**src/rtl/uart_tx_arbiter_if.sv**
```systemverilog
// ----------------------------------------------------------------------------
// uart_tx_arbiter_if
//   Bundles the requester handshake and the uart_tx hand-off signals that the
//   arbiter sits between.
//
//   Signals
//     req_valid [NREQ-1:0]   requester i offers a byte
//     req_data  [8*NREQ-1:0] flattened request bytes, byte i at [8i+7:8i]
//     req_last  [NREQ-1:0]   last byte of a locked burst (UART_ARB_LOCK_EN only)
//     req_ready [NREQ-1:0]   one-cycle capture pulse back to requester i
//     tx_ready               uart_tx idle
//     tx_accept              uart_tx latched tx_byte this cycle
//     tx_start               start request to uart_tx
//     tx_byte   [7:0]        byte presented to uart_tx
//
//   Modports
//     slave  : arbiter view (serves requesters, drives uart_tx)
//     master : environment view (requesters plus uart_tx)
//
//   Optional feature macro: UART_ARB_LOCK_EN adds req_last.
// ----------------------------------------------------------------------------
interface uart_tx_arbiter_if #(
  parameter int NREQ = 4
);
  logic [NREQ-1:0]   req_valid;
  logic [8*NREQ-1:0] req_data;
  logic [NREQ-1:0]   req_ready;
`ifdef UART_ARB_LOCK_EN
  logic [NREQ-1:0]   req_last;
`endif
  logic              tx_ready;
  logic              tx_accept;
  logic              tx_start;
  logic [7:0]        tx_byte;

`ifdef UART_ARB_LOCK_EN
  modport slave (
    input  req_valid, req_data, req_last, tx_ready, tx_accept,
    output req_ready, tx_start, tx_byte
  );
  modport master (
    output req_valid, req_data, req_last, tx_ready, tx_accept,
    input  req_ready, tx_start, tx_byte
  );
`else
  modport slave (
    input  req_valid, req_data, tx_ready, tx_accept,
    output req_ready, tx_start, tx_byte
  );
  modport master (
    output req_valid, req_data, tx_ready, tx_accept,
    input  req_ready, tx_start, tx_byte
  );
`endif
endinterface

```
**src/rtl/uart_tx_arbiter.sv**
```systemverilog
// ----------------------------------------------------------------------------
// uart_tx_arbiter
//   Shares one uart_tx transmitter between NREQ byte producers with
//   round-robin arbitration, one byte per grant. A granted byte is captured
//   and acknowledged immediately (req_ready pulse), then offered to uart_tx
//   via tx_start/tx_byte until tx_accept. A one-cycle GAP follows every
//   accept so uart_tx can drop tx_ready before the next arbitration.
//
//   Parameters
//     NREQ        number of requesters (2..8)
//     ACC_TIMEOUT cycles allowed in ISSUE before the hand-off is aborted
//
//   Ports
//     clk          system clock, rising edge
//     rstn         synchronous active-low reset
//     bus          uart_tx_arbiter_if.slave (requesters + uart_tx hand-off)
//     grant_id     index of the last/current granted requester
//     busy         high whenever the FSM is not IDLE
//     timeout_err  one-cycle pulse when a hand-off times out
//
//   Optional feature macro: UART_ARB_LOCK_EN. When defined, a byte captured
//   with req_last=0 locks arbitration to that requester until a byte with
//   req_last=1 is captured. The lock survives timeout aborts.
// ----------------------------------------------------------------------------
module uart_tx_arbiter #(
  parameter int NREQ        = 4,
  parameter int ACC_TIMEOUT = 1024
) (
  input  logic                    clk,
  input  logic                    rstn,
  uart_tx_arbiter_if.slave        bus,
  output logic [$clog2(NREQ)-1:0] grant_id,
  output logic                    busy,
  output logic                    timeout_err
);

  localparam int IW = $clog2(NREQ);
  localparam int CW = $clog2(ACC_TIMEOUT);

  typedef enum logic [1:0] {
    IDLE  = 2'd0,
    ISSUE = 2'd1,
    GAP   = 2'd2
  } state_t;

  state_t            state_r;
  state_t            state_s;
  logic [IW-1:0]     ptr_r;
  logic [CW-1:0]     cnt_r;
  logic              tx_start_r;
  logic [7:0]        tx_byte_r;
  logic [NREQ-1:0]   req_ready_r;
  logic [IW-1:0]     grant_id_r;
  logic              busy_r;
  logic              timeout_err_r;

  logic [NREQ-1:0]   cand_s;
  logic              pick_found_s;
  logic [IW-1:0]     pick_idx_s;
  logic              grant_s;
  logic              abort_s;

  logic [IW-1:0]     ptr_d;
  logic [CW-1:0]     cnt_d;
  logic              tx_start_d;
  logic [7:0]        tx_byte_d;
  logic [NREQ-1:0]   req_ready_d;
  logic [IW-1:0]     grant_id_d;
  logic              busy_d;
  logic              timeout_err_d;

`ifdef UART_ARB_LOCK_EN
  logic              lock_r;
  logic              lock_d;
`endif

  // Round-robin search starting at ptr, wrapping NREQ-1 -> 0.
  // Returns {found, index}.
  function automatic logic [IW:0] rr_pick(input logic [NREQ-1:0] cand,
                                          input logic [IW-1:0]   ptr);
    logic          found;
    logic [IW-1:0] sel;
    logic [IW-1:0] pos;
    int            idx;
    found = 1'b0;
    sel   = {IW{1'b0}};
    for (int k = 0; k < NREQ; k++) begin
      idx = int'(ptr) + k;
      idx = (idx >= NREQ) ? (idx - NREQ) : idx;
      pos = idx[IW-1:0];
      if (!found && cand[pos]) begin
        found = 1'b1;
        sel   = pos;
      end else begin
        found = found;
      end
    end
    return {found, sel};
  endfunction

  // Candidate set: while locked only the locked requester may be granted.
  always_comb begin
    cand_s = bus.req_valid;
`ifdef UART_ARB_LOCK_EN
    if (lock_r) begin
      cand_s = bus.req_valid & (NREQ'(1'b1) << grant_id_r);
    end else begin
      cand_s = bus.req_valid;
    end
`endif
    {pick_found_s, pick_idx_s} = rr_pick(cand_s, ptr_r);
  end

  // Grant and abort qualifiers shared by next-state and output logic.
  always_comb begin
    grant_s = (state_r == IDLE) && bus.tx_ready && pick_found_s;
    abort_s = (state_r == ISSUE) && !bus.tx_accept && (cnt_r == CW'(ACC_TIMEOUT - 1));
  end

  // State register.
  always_ff @(posedge clk) begin
    if (!rstn) begin
      state_r <= IDLE;
    end else begin
      state_r <= state_s;
    end
  end

  // Next-state logic; accept wins over a coincident timeout.
  always_comb begin
    state_s = state_r;
    case (state_r)
      IDLE: begin
        if (grant_s) begin
          state_s = ISSUE;
        end else begin
          state_s = IDLE;
        end
      end
      ISSUE: begin
        if (bus.tx_accept) begin
          state_s = GAP;
        end else if (abort_s) begin
          state_s = IDLE;
        end else begin
          state_s = ISSUE;
        end
      end
      GAP:     state_s = IDLE;
      default: state_s = IDLE;
    endcase
  end

  // Output logic: next values of the registered outputs and datapath.
  always_comb begin
    tx_start_d    = (state_s == ISSUE);
    busy_d        = (state_s != IDLE);
    timeout_err_d = abort_s;
    req_ready_d   = {NREQ{1'b0}};
    tx_byte_d     = tx_byte_r;
    grant_id_d    = grant_id_r;
    ptr_d         = ptr_r;
    cnt_d         = cnt_r;
`ifdef UART_ARB_LOCK_EN
    lock_d        = lock_r;
`endif
    if (grant_s) begin
      req_ready_d = NREQ'(1'b1) << pick_idx_s;
      tx_byte_d   = bus.req_data[{pick_idx_s, 3'b000} +: 8];
      grant_id_d  = pick_idx_s;
      ptr_d       = (pick_idx_s == IW'(NREQ - 1)) ? {IW{1'b0}} : (pick_idx_s + IW'(1));
      cnt_d       = {CW{1'b0}};
`ifdef UART_ARB_LOCK_EN
      lock_d      = ~bus.req_last[pick_idx_s];
`endif
    end else if (state_r == ISSUE) begin
      cnt_d = cnt_r + CW'(1);
    end else begin
      cnt_d = cnt_r;
    end
  end

  // Registered outputs, round-robin pointer and timeout counter.
  always_ff @(posedge clk) begin
    if (!rstn) begin
      tx_start_r    <= 1'b0;
      tx_byte_r     <= 8'h00;
      req_ready_r   <= {NREQ{1'b0}};
      grant_id_r    <= {IW{1'b0}};
      busy_r        <= 1'b0;
      timeout_err_r <= 1'b0;
      ptr_r         <= {IW{1'b0}};
      cnt_r         <= {CW{1'b0}};
`ifdef UART_ARB_LOCK_EN
      lock_r        <= 1'b0;
`endif
    end else begin
      tx_start_r    <= tx_start_d;
      tx_byte_r     <= tx_byte_d;
      req_ready_r   <= req_ready_d;
      grant_id_r    <= grant_id_d;
      busy_r        <= busy_d;
      timeout_err_r <= timeout_err_d;
      ptr_r         <= ptr_d;
      cnt_r         <= cnt_d;
`ifdef UART_ARB_LOCK_EN
      lock_r        <= lock_d;
`endif
    end
  end

  assign bus.tx_start  = tx_start_r;
  assign bus.tx_byte   = tx_byte_r;
  assign bus.req_ready = req_ready_r;
  assign grant_id      = grant_id_r;
  assign busy          = busy_r;
  assign timeout_err   = timeout_err_r;

endmodule

```
**src/flat_wrapper.sv**
```systemverilog
// flat-port wrapper written by rule: the top's interface ports become plain ports
module uart_tx_arbiter_flat 
#(
  parameter int NREQ        = 4,
  parameter int ACC_TIMEOUT = 1024
)
  (clk, rstn, grant_id, busy, timeout_err, bus_req_valid, bus_req_data, bus_tx_ready, bus_tx_accept, bus_req_ready, bus_tx_start, bus_tx_byte);
  uart_tx_arbiter_if #(.NREQ(NREQ)) bus_i ();
  input  logic clk;
  input  logic rstn;
  output logic [$clog2(NREQ)-1:0] grant_id;
  output logic busy;
  output logic timeout_err;
  input wire logic [$bits(bus_i.req_valid)-1:0] bus_req_valid;
  input wire logic [$bits(bus_i.req_data)-1:0] bus_req_data;
  input wire logic [$bits(bus_i.tx_ready)-1:0] bus_tx_ready;
  input wire logic [$bits(bus_i.tx_accept)-1:0] bus_tx_accept;
  output wire logic [$bits(bus_i.req_ready)-1:0] bus_req_ready;
  output wire logic [$bits(bus_i.tx_start)-1:0] bus_tx_start;
  output wire logic [$bits(bus_i.tx_byte)-1:0] bus_tx_byte;
  assign bus_i.req_valid = bus_req_valid;
  assign bus_i.req_data = bus_req_data;
  assign bus_i.tx_ready = bus_tx_ready;
  assign bus_i.tx_accept = bus_tx_accept;
  assign bus_req_ready = bus_i.req_ready;
  assign bus_tx_start = bus_i.tx_start;
  assign bus_tx_byte = bus_i.tx_byte;
  uart_tx_arbiter #(.NREQ(NREQ), .ACC_TIMEOUT(ACC_TIMEOUT)) u_core (.clk(clk), .rstn(rstn), .bus(bus_i), .grant_id(grant_id), .busy(busy), .timeout_err(timeout_err));
endmodule
```
**config.mk**
```make
export PLATFORM = ihp-sg13g2
export DESIGN_NAME = uart_tx_arbiter_flat
export DESIGN_NICKNAME = d
export VERILOG_FILES = /design/src/rtl/uart_tx_arbiter_if.sv /design/src/rtl/uart_tx_arbiter.sv /design/src/flat_wrapper.sv
export SDC_FILE = /design/constraint.sdc
export NUM_CORES = 1
export LEC_CHECK = 0
export BUFFER_PORTS_ARGS = -buffer_cell sg13g2_buf_2
export CORE_MARGIN = 35
export CORE_UTILIZATION = 45
export DETAILED_ROUTE_END_ITERATION = 10
export PLACE_DENSITY = 0.72
export SLEW_MARGIN = 0
export SYNTH_ARGS = -nofsm -noshare
export SYNTH_HDL_FRONTEND = slang
export SYNTH_SLANG_ARGS = --single-unit
```
**constraint.sdc**
```tcl
create_clock -name clk -period 2.09 [get_ports clk]
set_clock_uncertainty 0.1 [all_clocks]
set_input_delay 0 -clock clk [delete_from_list [all_inputs] [get_ports clk]]
set_output_delay 0 -clock clk [all_outputs]
set_load 0.05 [all_outputs]
```
* Word-level counts from Yosys, hierarchy flattened *
Cells that the tools add are included.

word-level totals
  bits in registers = 31

operators by class
  bitwise gates (word level) = 1
  equality and inequality tests = 4
  multiplexer cells = 25
  add/sub/neg operators = 9
  reductions and logical operators = 15
  magnitude comparators = 8
  shifts and indexed selects = 2

operator list
  operator                                                            number
  indexed part select 32 x 6 -> 8 bit                                 1
  two-way mux 2 bit                                                   10
  < comparator 2 x 3 -> 1 bit (second input constant)                 4
  adder 10 x 1 -> 10 bit (second input constant)                      1
  == test 10 bit (second input constant)                              1
  two-way mux 1 bit                                                   10
  greater-or-equal comparator 3 bit (second input constant)           3
  binary-select mux 1 bit (select 2 bit)                              4
  subtractor 2 x 1 -> 2 bit (second input constant)                   4
  logical AND 1 bit                                                   7
  adder 2 x 2 -> 3 bit (second input constant)                        2
  == test 2 x 1 -> 1 bit (second input constant)                      2
  logical NOT 1 bit                                                   4
  case mux 2 bit (2 select lines)                                     1
  left shift 1 x 2 -> 4 bit (first input constant)                    1
  adder 2 x 1 -> 3 bit (second input constant)                        1
  greater-or-equal comparator 2 x 3 -> 1 bit (second input constant)  1
  adder 2 x 1 -> 2 bit (second input constant)                        1
  == test 2 bit (second input constant)                               1
  logical NOT 2 bit                                                   1
  AND reduction 2 bit                                                 1
  nonzero test 2 bit                                                  1
  OR reduction 2 bit                                                  1
  NOT 1 bit                                                           1

* Depth between registers and ports, before layout *
Gate-level depths: netlist of the first run.

  depth after elaboration = 18
  gate-level depth with buffers = 6

* Worst setup path after synthesis of the first run *
No wires, ideal clock.

  path type = reg2reg
  start point = reg u_core.state_r[0]
  end point = reg u_core.tx_byte_r[0], in the netlist u_core.bus.tx_byte[0]
  library setup time = 0.128 ns
  clock period less this slack = 1.263 ns
  path buffers = 0
  arrival time = 1.034 ns
  path slack = 0.827 ns
  cell stages (with the launch flop) = 6
  path through = dfrbpq_1 -> nand2b_2 -> or3_1 -> nor3_2 -> a221oi_1 -> o21ai_1

on the way
  cells in the longest elaborated chain, start to end = 3

ends and longest elaborated chain
  what                            line                    RTL
  from (decl)                     uart_tx_arbiter.sv:46   state_t state_r;
  from (signal assigned)          uart_tx_arbiter.sv:125  state_r <= state_s;
  logical NOT 2 bit               uart_tx_arbiter.sv:116  grant_s = (state_r == IDLE) && bus.tx_ready && pick_found_s;
  logical AND 1 bit (2 in a row)  uart_tx_arbiter.sv:116
  to (signal assigned)            uart_tx_arbiter.sv:199  tx_byte_r <= tx_byte_d;
  to (decl)                       uart_tx_arbiter.sv:51   logic [7:0] tx_byte_r;

No other way between the ends.
A chain may end at the register's enable or synchronous reset.

* Worst setup path in the final report of the first run *
  start point = in bus_req_valid[1]
  end point = reg u_core.tx_byte_r[4], in the netlist u_core.bus.tx_byte[4]

on the way
  cells in the longest elaborated chain, start to end = 13
  elaborated cells between the ends (all ways) = 24
  those cells by class = 1 x shift; 16 x mux; 7 x reduce/logical

ends and longest elaborated chain
  what                                                                      line                                            RTL
  from (decl)                                                               flat_wrapper.sv:14                              input wire logic [$bits(bus_i.req_valid)-1:0] bus_req_valid;
  binary-select mux 1 bit (select 2 bit)                                    uart_tx_arbiter.sv:91                           if (!found && cand[pos]) begin
  two-way mux 1 bit (not written as such)                                   uart_tx_arbiter.sv:91
  two-way mux 1 bit                                                         uart_tx_arbiter.sv:91
  logical NOT 1 bit                                                         uart_tx_arbiter.sv:91
  logical AND 1 bit                                                         uart_tx_arbiter.sv:91
  two-way mux 1 bit                                                         uart_tx_arbiter.sv:91
  logical NOT 1 bit                                                         uart_tx_arbiter.sv:91
  logical AND 1 bit                                                         uart_tx_arbiter.sv:91
  two-way mux 1 bit                                                         uart_tx_arbiter.sv:91
  logical NOT 1 bit                                                         uart_tx_arbiter.sv:91
  logical AND 1 bit                                                         uart_tx_arbiter.sv:91
  two-way mux 2 bit or two-way mux 1 bit (tied branches)                    uart_tx_arbiter.sv:91
  indexed part select 32 x 6 -> 8 bit or logical AND 1 bit (tied branches)  uart_tx_arbiter.sv:169, uart_tx_arbiter.sv:116

Parallel ways exist; a longest one is shown, timed or not. The select of a mux whose other input is x is not followed.

==> metrics.md, run 1 <==
| Metric | Value |
|---|---|
| Post-Syn Area | `2947 sq um` |
| Cells after DPL | `264` |
| Setup Crit Path Kind | `input port to register` |
| Peak VDD IR | `2.630 mV` |
| DRC viols | `0` |
| Setup TNS | `0 ns` |
| I/O pin total | `57` |
| TritonCTS buffer count | `9` |
| Die area | `22780 sq um` |
| Grt ovf | `0` |
| Crit. End Element | `register` |
| CP Data Arrival Time | `1.98 ns` |
| Metal2 WL | `4443 microns` |
| RSZ-0062 raised after global routing | `no` |
| Drt pass-1 iters | `5` |
| Layout area overhead | `50.00%` |
| Status | `finished, final reports clean` |
| Sw power | `278.6 uW` |
| Peak Freq | `0.5057 GHz` |
| Post-Syn Area per Cell | `16.74 sq um` |
| Sequential share of power | `0.597` |
| Maximum fanout along the worst path | `7` |
| I/O Buffers | `56` |
| Layout cell share with drive strength beyond 1 | `0.2366` |
| Seq. cell area | `1470 sq um` |
| Pre-CTS setup slack | `0.5928 ns` |
| Max-slew violation count | `0` |
| Die X | `150.9 microns` |
| Post-Syn Instances | `176` |
| GPL Wtd Cong | `0.5039` |
| Final hold vios | `0` |
| Iteration-0 DRC Markers | `63` |
| Root Buffer | `buf_4` |
| Primary FF master, synth | `dfrbpq_1` |
| Metal4 Wirelength | `472 microns` |
| Min-Delay Path Class | `input port to register` |
| Initial antenna violation count | `0` |
| Startpoint types | `input port` |
| Post-synthesis sequential area ratio | `0.4988` |
| Vias/cell | `5.259` |
| Leak Pwr | `133.0 nW` |
| Fill count | `298` |
| Metal3 wire len | `3071 microns` |
| Clock transition at path regs | `0.04 ns` |
| Top sig layer | `Metal4` |
| Antenna Diode Count | `0` |
| Max-fanout violation count | `0` |
| Post-Route WL | `7987 microns` |
| Max-cap viol count | `0` |
| Maximum clock path buffer count | `2` |
| Tap cell count | `0` |
| Core Region | `6096 sq um` |
| Comb pwr share | `0.189` |
| Tmin final | `1.978 ns` |
| Clk pwr share | `0.214` |
| Non-filler cells, final | `317` |
| Delay of the slowest critical-path stage | `0.41 ns` |
| CP most frequent cell | `dlygate4sd3_1` |
| CTS tree | `done` |
| Crit path max-delay cell type | `dlygate4sd3_1` |
| H-tree Lvls | `3` |
| Multi-input gate area | `1319 sq um` |
| Max-slew headroom | `0.8806` |
| Post-DP HPWL | `5849 microns` |
| Starting Density | `0.4833` |
| Rows | `20` |
| First-pass GRT wire length | `11500 microns` |
| Number of global-route vias before repair | `1638` |
| WL/cell | `25.20 microns` |
| YS warnings | `1` |
| Antenna viol nets, final | `0` |
| #FFs+latches synth | `30` |
| Clk sinks | `30` |
| Clock Latency Late Sink | `0.22 ns` |
| Worst setup margin | `0.1124 ns` |
| Switch share | `0.2011` |
| Internal Power | `1.106 mW` |
| CP Cell Sequence | `dlygate4sd3_1 > buf_2 > nor4_2 > or3_1 > buf_2 > and3_1 > a221oi_1 > dlygate4sd3_1 > o21ai_1 > dlygate4sd3_1` |
| CP required | `2.09 ns` |
| Pin count of the biggest net entering global routing | `9` |
| Via count | `1667` |
| NumNets Final | `357` |
| Power per cell area | `313.4 nW/um^2` |
| Synth unique cells | `27` |
| Final period util | `0.9462` |
| GRT Overall Usage | `0.04812` |
| Die H | `150.9 microns` |
| Worst Tran Pin Value | `0.2995 ns` |
| Final setup viols | `0` |
==> metal layers <==
layer,GRT usage,vias up
Metal2,0.1271,734
Metal3,0.06699,55
Metal5,0,-
Metal4,0.005577,0
Metal1,-,878
==> layout by cell type (no fill, tap or decap), drive strengths merged <==
cell         instances
nor2b                5
a21o                 1
nand3b               1
a21oi                6
xor2                 7
and3                 7
mux2                 9
nand2                8
or3                  2
nand4                2
xnor2                3
o21ai               14
dfrbpq              30
buf                 84
dlygate4sd3         31
and2                 4
a221oi               9
inv                 23
nand2b               6
nor2                17
nand3                6
nor4                 3
tiehi               30
nor3                 9
==> through the flow <==
step | instance area, sq um | util | total power, mW | hold slack (ns)
detailed placement | 3683 | 0.6042 | 1.032 | 0.08529
global route | 4420 | 0.7250 | 1.440 | 0.07263
global placement | 3683 | 0.6042 | 1.030 | 0.08231
finish | 4420 | 0.7250 | 1.385 | 0.07170
CTS | 4331 | 0.7104 | 1.385 | 0.05730
floorplan | 3157 | - | 0.9600 | -0.009017
==> power by group through the flow <==
stage	clock network, mW	logic [mW]	registers (mW)
after detailed placement	0	0.196	0.836
after floorplan	0	0.0849	0.875
final	0.297	0.261	0.827
after global placement	0	0.195	0.835
after CTS	0.310	0.248	0.827
after global routing	0.330	0.280	0.829
==> layout make-up <==
cell class,count,share of cell area
sequential,30,0.3325
multi-input combinational,119,0.2984
timing repair buffer,106,0.2619
tie,30,0.04926
clock buffer,9,0.02956
inverter,21,0.02586
clock inverter,2,0.002463
==> cells by family (layout without fill, tap and decap cells) <==
logic type	after synthesis	in the layout	synth area share
simple gates	70	70	0.2315
flops	30	30	0.4988
compound gates	30	30	0.1102
mux	9	9	0.05542
other cells	1	30	0.002463
buf+inv	26	138	0.05234
xor+xnor	10	10	0.04926
==> sequential cells by signal, indices dropped and copies added, names as in the netlist <==
register,cells
u_core.grant_id,2
u_core.bus.tx_byte,8
u_core.busy,1
u_core.cnt_r,10
u_core.state_r,2
u_core.timeout_err,1
u_core.ptr_r,2
u_core.bus.req_ready,4
==> final timing paths <==
kind                       from                      end  slack (ns)  cells after the start
max            bus_req_valid[1]    u_core.bus.tx_byte[4]        0.11                     10
min            bus_req_valid[0]  u_core.bus.req_ready[3]        0.07                      4
max reg2reg   u_core.state_r[1]    u_core.bus.tx_byte[7]        0.13                      9
min reg2reg  u_core.grant_id[1]       u_core.grant_id[1]        0.20                      2
==> worst max-delay path: cells and delay by family <==
family          cells  cell delay [ns]
buf+inv             5             1.41
simple gates        3             0.48
compound gates      2             0.09
==> cells in the mapped netlist, types with 4 or more instances <==
cell	instances	area (sq um)
dfrbpq_1	30	1470
nor2b_1	5	45.36
a21oi_1	6	54.43
nand2_1	8	58.06
nand2b_1	4	36.29
a221oi_1	9	130.6
nor3_1	7	63.50
mux2_1	9	163.3
o21ai_1	14	127.0
nor2_1	17	123.4
and2_1	4	36.29
xor2_1	7	101.6
inv_1	21	114.3
nand3_1	6	54.43
and3_1	7	88.91
==> what timing repair did <==
item                       4_1_cts  5_1_grt
hold buffers                    31        0
setup endpoints to repair        0        6
setup buffers                    0       11
hold endpoints to repair        16        0
gates resized for setup          0        2
Power figures use the tool's default switching activity.
==> run 2: changes to the inputs <==
- CORE_UTILIZATION: 45 -> 42
- PLACE_DENSITY: 0.72 -> 0.68
==> run 2 against run 1 <==
Net effect:
- first-iteration DRC count is 43% higher
- flip-flop and latch count is the same
- global-route usage decreased by 0.36 points
- clock power about the same
- largest power group unchanged
- highest routed layer unchanged
- utilization down 5.9 points
- cell area is 0.12% lower
- die area grew 3.8%
- non-clock buffer count fell by 6
- via count down 1.6%
- largest cell class unchanged
- register-to-register slack about the same
- sequential power about the same
==> metrics.md, run 2 (same netlist as run 1, synthesis figures left out) <==
| Metric | Value |
|---|---|
| Status | `finished, final reports clean` |
| Die X | `153.8 microns (+1.9%)` |
| I/O pin total | `57 (unchanged)` |
| Internal Power | `1.106 mW (about the same)` |
| CP top delay family | `buffers and inverters` |
| Via count | `1641 (-1.6%)` |
| Clk pwr share | `0.215 (about the same)` |
| Min-Delay Path Class | `input port to register` |
| Hold endpoint | `u_core.bus.req_ready[3]` |
| Delay of the slowest critical-path stage | `0.40 ns (about the same)` |
| Critical R2R Launch | `u_core.ptr_r[1]` |
| Max reg flops | `10 (unchanged)` |
| Root Buffer | `buf_4` |
| GPL Wtd Cong | `0.4887 (-3.0%)` |
| CP most frequent cell | `dlygate4sd3_1` |
| Initial antenna violation count | `0 (unchanged)` |
| Pin count of the biggest net entering global routing | `9 (unchanged)` |
| TritonCTS buffer count | `9 (unchanged)` |
| Clk sinks | `30 (unchanged)` |
| Worst Tran Pin Value | `0.3065 ns (+0.007038 ns)` |
| H-tree Lvls | `3 (unchanged)` |
| Non-filler cells, final | `311 (-1.9%)` |
| Final hold vios | `0 (unchanged)` |
| Power per cell area | `313.1 nW/um^2 (about the same)` |
| Max-slew violation count | `0 (unchanged)` |
| Fill count | `329 (+10%)` |
| Post-Route WL | `7766 microns (-2.8%)` |
| Peak Freq | `0.4961 GHz (-1.9%)` |
| CP Cell Sequence | `dlygate4sd3_1 > buf_2 > nor4_2 > or3_2 > buf_1 > nor3_1 > a221oi_1 > dlygate4sd3_1 > o21ai_1 > dlygate4sd3_1` |
| Most common cell after layout, fill and taps aside | `buf_2` |
| CTS tree | `done` |
| Crit path max-delay cell type | `dlygate4sd3_1` |
| Final core utilization | `0.6658 (-0.05915)` |
| CP required | `2.10 ns (about the same)` |
| Tap cell count | `0 (unchanged)` |
| Grt ovf | `0 (unchanged)` |
| WHS | `0.03251 ns (-0.03919 ns)` |
| WL/cell | `24.97 microns (-0.89%)` |
| Drt pass-1 iters | `4 (-1)` |
| Die area | `23640 sq um (+3.8%)` |
| Setup TNS | `0 ns (unchanged)` |
| CP Data Arrival Time | `2.02 ns (+0.04 ns)` |
| Peak VDD IR | `1.852 mV (-30%)` |
| Setup bufs post-CTS | `0 (unchanged)` |
| Antenna viol nets, final | `0 (unchanged)` |
| Sequential share of power | `0.599 (+0.002)` |
| Reg-to-reg slack, setup | `0.12 ns (about the same)` |
| Vias/cell | `5.277 (+0.34%)` |
| Max-cap viol count | `0 (unchanged)` |
| Maximum clock path buffer count | `2 (unchanged)` |
| Post-DP HPWL | `5807 microns (-0.71%)` |
| Largest Register | `u_core.cnt_r` |
| Layout area overhead | `49.82%` |
| Number of global-route vias before repair | `1627 (-0.67%)` |
| Startpoint types | `input port` |
| Sw power | `275.4 uW (-1.1%)` |
| Bufs and invs on worst path | `5 (unchanged)` |
| Reg-to-reg endpoint | `u_core.bus.tx_byte[1]` |
| Leak Pwr | `168.7 nW (+27%)` |
| First-pass GRT wire length | `11340 microns (-1.4%)` |
| Final period util | `0.9645 (+0.01830)` |
| NumNets Final | `351 (-1.7%)` |
| Core Region | `6630 sq um (+8.8%)` |
| Tmin final | `2.016 ns (+0.03825 ns)` |
| Maximum fanout along the worst path | `7 (unchanged)` |
| RSZ-0062 raised after global routing | `no` |
| Cells after DPL | `264 (unchanged)` |
| Setup Crit Path Kind | `input port to register` |
| Iteration-0 DRC Markers | `90 (+43%)` |
| Most frequent cells in the layout | `56 x buf_2, 36 x dlygate4sd3_1, 30 x dfrbpq_1, 30 x tiehi, 23 x inv_1` |
| Layout cell share with drive strength beyond 1 | `0.2315 (-0.005082)` |
| I/O Buffers | `56 (unchanged)` |
| R2R cell count | `8 (-1)` |
| Min-Delay Startpoint | `bus_req_valid[3]` |
| Comb pwr share | `0.186 (-0.003)` |
| Antenna Diode Count | `0 (unchanged)` |
| GRT Overall Usage | `0.04450 (-0.003622)` |
| Starting Density | `0.4444 (-0.03889)` |
| Final setup viols | `0 (unchanged)` |
| Clock Latency Late Sink | `0.22 ns (about the same)` |
| Max-slew headroom | `0.8777 (-0.002807)` |
| Crit. End Element | `register` |
| DRC viols | `0 (unchanged)` |
| Rows | `21 (+5.0%)` |
| Clock transition at path regs | `0.04 ns (about the same)` |
| Total Power | `1.382 mW (-0.22%)` |
| Max-fanout violation count | `0 (unchanged)` |
| Hold depth | `3 (-1)` |
| Switch share | `0.1993 (-0.001856)` |
| Die H | `153.8 microns (+1.9%)` |
==> run 2: cell types whose count changed in the layout (fill, tap and decap cells not counted) <==
cell	change
buf_1	-8
dlygate4sd3_1	+5
buf_2	-3
nor2_1	+1
nor2_2	-1
or3_1	-1
or3_2	+1
==> run 2: power by group through the flow <==
stage,Clock [mW],Sequential (mW),Combinational (mW)
after floorplan,0,0.875,0.0849
after global placement,0,0.836,0.194
after detailed placement,0,0.836,0.196
after CTS,0.308,0.828,0.254
after global routing,0.329,0.829,0.276
final,0.297,0.828,0.257
==> run 2: worst max-delay path by stage <==
stage               slack (ns)               endpoint              start  cells after the start
global route              0.01  u_core.bus.tx_byte[3]   bus_req_valid[1]                     10
global placement          0.63  u_core.bus.tx_byte[0]    u_core.ptr_r[1]                      7
finish                    0.07  u_core.bus.tx_byte[3]   bus_req_valid[1]                     10
floorplan                 0.83  u_core.bus.tx_byte[0]  u_core.state_r[0]                      5
CTS                       0.06  u_core.bus.tx_byte[3]   bus_req_valid[1]                     10
detailed placement        0.52  u_core.bus.tx_byte[6]    u_core.ptr_r[1]                      7
==> run 2: metrics by stage <==
step / setup slack [ns] / cell area (sq um)
2_1_floorplan: 0.8275 / 3157
3_3_place_gp: 0.6294 / 3683
3_5_place_dp: 0.5233 / 3683
4_1_cts: 0.06179 / 4413
5_1_grt: 0.009717 / 4414
6_report: 0.07412 / 4414
==> run 2: repair_timing <==
action / CTS / global route
hold buffers: 36 / 0
endpoints found under the hold margin: 15 / 0
setup endpoints to repair: 0 / 1
gates resized for setup: 0 / 1
==> run 2: per-layer routing <==
metal   part of all wire  global-route usage  vias to the layer above  wire length [microns]
Metal2              0.56              0.1216                      731                   4336
Metal5                 0                   0                        -                      0
Metal4             0.048                   0                        0                    370
Metal1                 -                   -                      868                      -
Metal3              0.39             0.06256                       42                   3058
==> run 2: cell type report <==
class | count | area (sq um) | area share
Multi-Input combinational cell | 119 | 1317 | 0.2984
Inverter | 21 | 114.3 | 0.02589
Tie cell | 30 | 217.7 | 0.04932
Clock inverter | 2 | 10.89 | 0.002466
Timing Repair Buffer | 100 | 1154 | 0.2614
Sequential cell | 30 | 1470 | 0.3329
Clock buffer | 9 | 130.6 | 0.02959
==> run 2: tightest hold or removal path: cells and delay by family <==
kind | cells | cell delay [ns]
simple gates | 1 | 0.08
buf+inv | 1 | 0.10
compound gates | 1 | 0.13
==> run 3: changes to the inputs <==
- ABC_AREA: unset -> 1
- PLACE_DENSITY: 0.68 -> 0.66
==> run 3 against run 2 <==
Net effect:
- routed wire length barely moved
- flip-flop and latch count unchanged
- power rose by 65%
- first-iteration DRC count is 11% lower
- via count grew 9.0%
- combinational power grew to 3.9 times the previous value
- critical endpoint is now u_core.bus.tx_byte[4]
==> metrics.md, run 3 <==
| Metric | Value |
|---|---|
| Top cells by area, synth | `dfrbpq_1 44%, nand3_1 9.7%, nand2_1 9.1%` |
| Core Region | `7425 sq um (+12%)` |
| Leak Pwr | `203.2 nW (+20%)` |
| CTS tree | `done` |
| Number of global-route vias before repair | `1872 (+15%)` |
| Grt ovf | `0 (unchanged)` |
| Layout cell share with drive strength beyond 1 | `0.2446 (+0.01311)` |
| Status | `finished, final reports clean` |
| Largest Register | `u_core.cnt_r` |
| Delay of the slowest critical-path stage | `0.40 ns (about the same)` |
| CP required | `2.09 ns (about the same)` |
| Final period util | `0.9228 (-0.04178)` |
| Maximum fanout along the worst path | `8 (+1)` |
| Max-slew headroom | `0.8978 (+0.02005)` |
| DRC viols | `0 (unchanged)` |
| CP Data Arrival Time | `1.93 ns (-0.09 ns)` |
| Post-Route WL | `7763 microns (about the same)` |
| TritonCTS buffer count | `9 (unchanged)` |
| Layout area overhead | `35.09%` |
| Max-fanout violation count | `0 (unchanged)` |
| Yosys top cell by area | `dfrbpq_1` |
| Starting Density | `0.4533 (+0.008879)` |
| Initial antenna violation count | `0 (unchanged)` |
| Crit. End Element | `register` |
| Commonest cells post-synth | `42 x nand2_1, 36 x nand3_1, 31 x nor2_1` |
| Vias/cell | `4.809 (-8.9%)` |
| I/O pin total | `57 (unchanged)` |
| GRT Overall Usage | `0.04175 (-0.002742)` |
| Pre-CTS setup slack | `0.3850 ns (-0.1383 ns)` |
| Die X | `159.5 microns (+3.7%)` |
| Clock Latency Late Sink | `0.22 ns (about the same)` |
| CP Cell Sequence | `buf_1 > nand2_1 > nand2_1 > nor2_1 > nand2_1 > nand2_2 > nor2_2 > inv_4 > nor2_2 > buf_2 > nand3_1 > dlygate4sd3_1 > nand3_1` |
| Post-synthesis sequential area ratio | `0.4367 (-0.06211)` |
| Drt pass-1 iters | `4 (unchanged)` |
| Root Buffer | `buf_4` |
| Power per cell area | `502.0 nW/um^2 (+60%)` |
| CP top delay family | `buffers and inverters` |
| Share of Yosys cell area claimed by the top area cell type | `0.4367 (-0.06211)` |
| Die area | `25450 sq um (+7.6%)` |
| Maximum clock path buffer count | `2 (unchanged)` |
| Most numerous cell in the Yosys netlist | `nand2_1` |
| Min-Delay Path Class | `input port to register` |
| Iteration-0 DRC Markers | `80 (-11%)` |
| Post-DP HPWL | `6208 microns (+6.9%)` |
| Crit path max-delay cell type | `dlygate4sd3_1` |
| Max-cap viol count | `0 (unchanged)` |
| Rows | `22 (+4.8%)` |
| Clk sinks | `30 (unchanged)` |
| Peak Freq | `0.5185 GHz (+4.5%)` |
| Fill count | `419 (+27%)` |
| Tmin final | `1.929 ns (-0.08732 ns)` |
| CP most frequent cell | `nand2_1` |
| Max reg flops | `10 (unchanged)` |
| Primary FF master, synth | `dfrbpq_1` |
| Reg-to-reg slack, setup | `0.16 ns (+0.04 ns)` |
| Setup TNS | `0 ns (unchanged)` |
| Peak VDD IR | `5.816 mV (+210%)` |
| Most frequent cells in the layout | `61 x buf_2, 41 x nand2_1, 36 x nand3_1, 31 x nor2_1, 30 x tiehi` |
| Die H | `159.5 microns (+3.7%)` |
| NumNets Final | `412 (+17%)` |
| I/O Buffers | `56 (unchanged)` |
| Clock transition at path regs | `0.04 ns (about the same)` |
| WL/cell | `20.87 microns (-16%)` |
| Post-Syn Area per Cell | `13.57 sq um (-19%)` |
| Worst setup margin | `0.1614 ns (+0.08732 ns)` |
| #FFs+latches synth | `30 (unchanged)` |
| Synth unique cells | `26 (-3.7%)` |
| Antenna Diode Count | `0 (unchanged)` |
| Antenna viol nets, final | `0 (unchanged)` |
| RSZ-0062 raised after global routing | `no` |
| Final setup viols | `0 (unchanged)` |
| GPL Wtd Cong | `0.5619 (+15%)` |
| Tap cell count | `0 (unchanged)` |
| Via count | `1789 (+9.0%)` |
| Pin count of the biggest net entering global routing | `9 (unchanged)` |
| Bufs and invs on worst path | `4 (-1)` |
| Startpoint types | `register` |
| Worst Tran Pin Value | `0.2563 ns (-0.05027 ns)` |
| Post-Syn Area | `3366 sq um (+14%)` |
| YS warnings | `1 (unchanged)` |
| Max-slew violation count | `0 (unchanged)` |
| Most common cell after layout, fill and taps aside | `buf_2` |
| Setup Crit Path Kind | `register to register` |
| Post-Syn Instances | `248 (+41%)` |
| H-tree Lvls | `3 (unchanged)` |
| First-pass GRT wire length | `11840 microns (+4.4%)` |
| Final hold vios | `0 (unchanged)` |
run 3: logic make-up after synthesis:
family,Yosys count,synth area share
xor gates and xnor gates,3,0.01294
other,1,0.002156
AOI/OAI and AO/OA,9,0.02695
DFF,30,0.4367
and+or+nand+nor,169,0.4248
buffers and inverters,36,0.09650
run 3: worst min-delay path, stage by stage:
cell and delay, ns:
buf_2 0.06, inv_1 0.03, nor3_1 0.04, nand2_2 0.04, inv_1 0.04, a21oi_1 0.06
nor2_1 0.04
run 3: routing by layer:
layer | GRT usage | up-vias | wire length, microns
Metal1 | - | 1025 | -
Metal2 | 0.09396 | 742 | 3843
Metal3 | 0.07485 | 20 | 3857
Metal4 | 0 | 2 | 55
Metal5 | 0 | - | 7
run 3: stage by stage:
step	utilization	std cells	power [mW]	area (sq um)	hold slack [ns]
final	0.6124	372	2.283	4547	0.03085
after global routing	0.6124	372	2.441	4547	0.06067
after CTS	0.6068	370	2.250	4505	0.03441
after detailed placement	0.5415	338	1.859	4021	0.04652
after global placement	0.5415	338	1.860	4021	0.04459
after floorplan	-	277	1.739	3576	-0.03856
run 3: final timing paths:
check / from / endpoint / cells after the start
max: u_core.ptr_r[0] / u_core.bus.tx_byte[4] / 13
min: bus_tx_ready / u_core.state_r[0] / 7
max reg2reg: u_core.ptr_r[0] / u_core.bus.tx_byte[4] / 13
min reg2reg: u_core.cnt_r[5] / u_core.cnt_r[5] / 2
run 3: power by group:
part           switching, mW  total (mW)  internal [mW]
sequential            0.0497       0.995          0.945
combinational          0.612       0.994          0.382
clock                  0.134       0.294          0.160
run 3: repair_timing:
| item | in CTS | in global routing |
|---|---|---|
| hold buffers | 21 | 0 |
| gates resized for setup | 0 | 9 |
| setup endpoints to repair | 0 | 8 |
| endpoints found under the hold margin | 12 | 0 |
| setup buffers | 0 | 2 |
run 3: cell type report:
type                    instances  area [sq um]  area share
repair buffers                 90         961.6      0.2115
flip-flops and latches         30          1471      0.3236
clock inverters                 2         10.89    0.002394
multi-input cells             181          1571      0.3456
clock buffers                   9         130.6     0.02873
tie cells                      30         217.7     0.04789
inverters                      30         183.3     0.04030
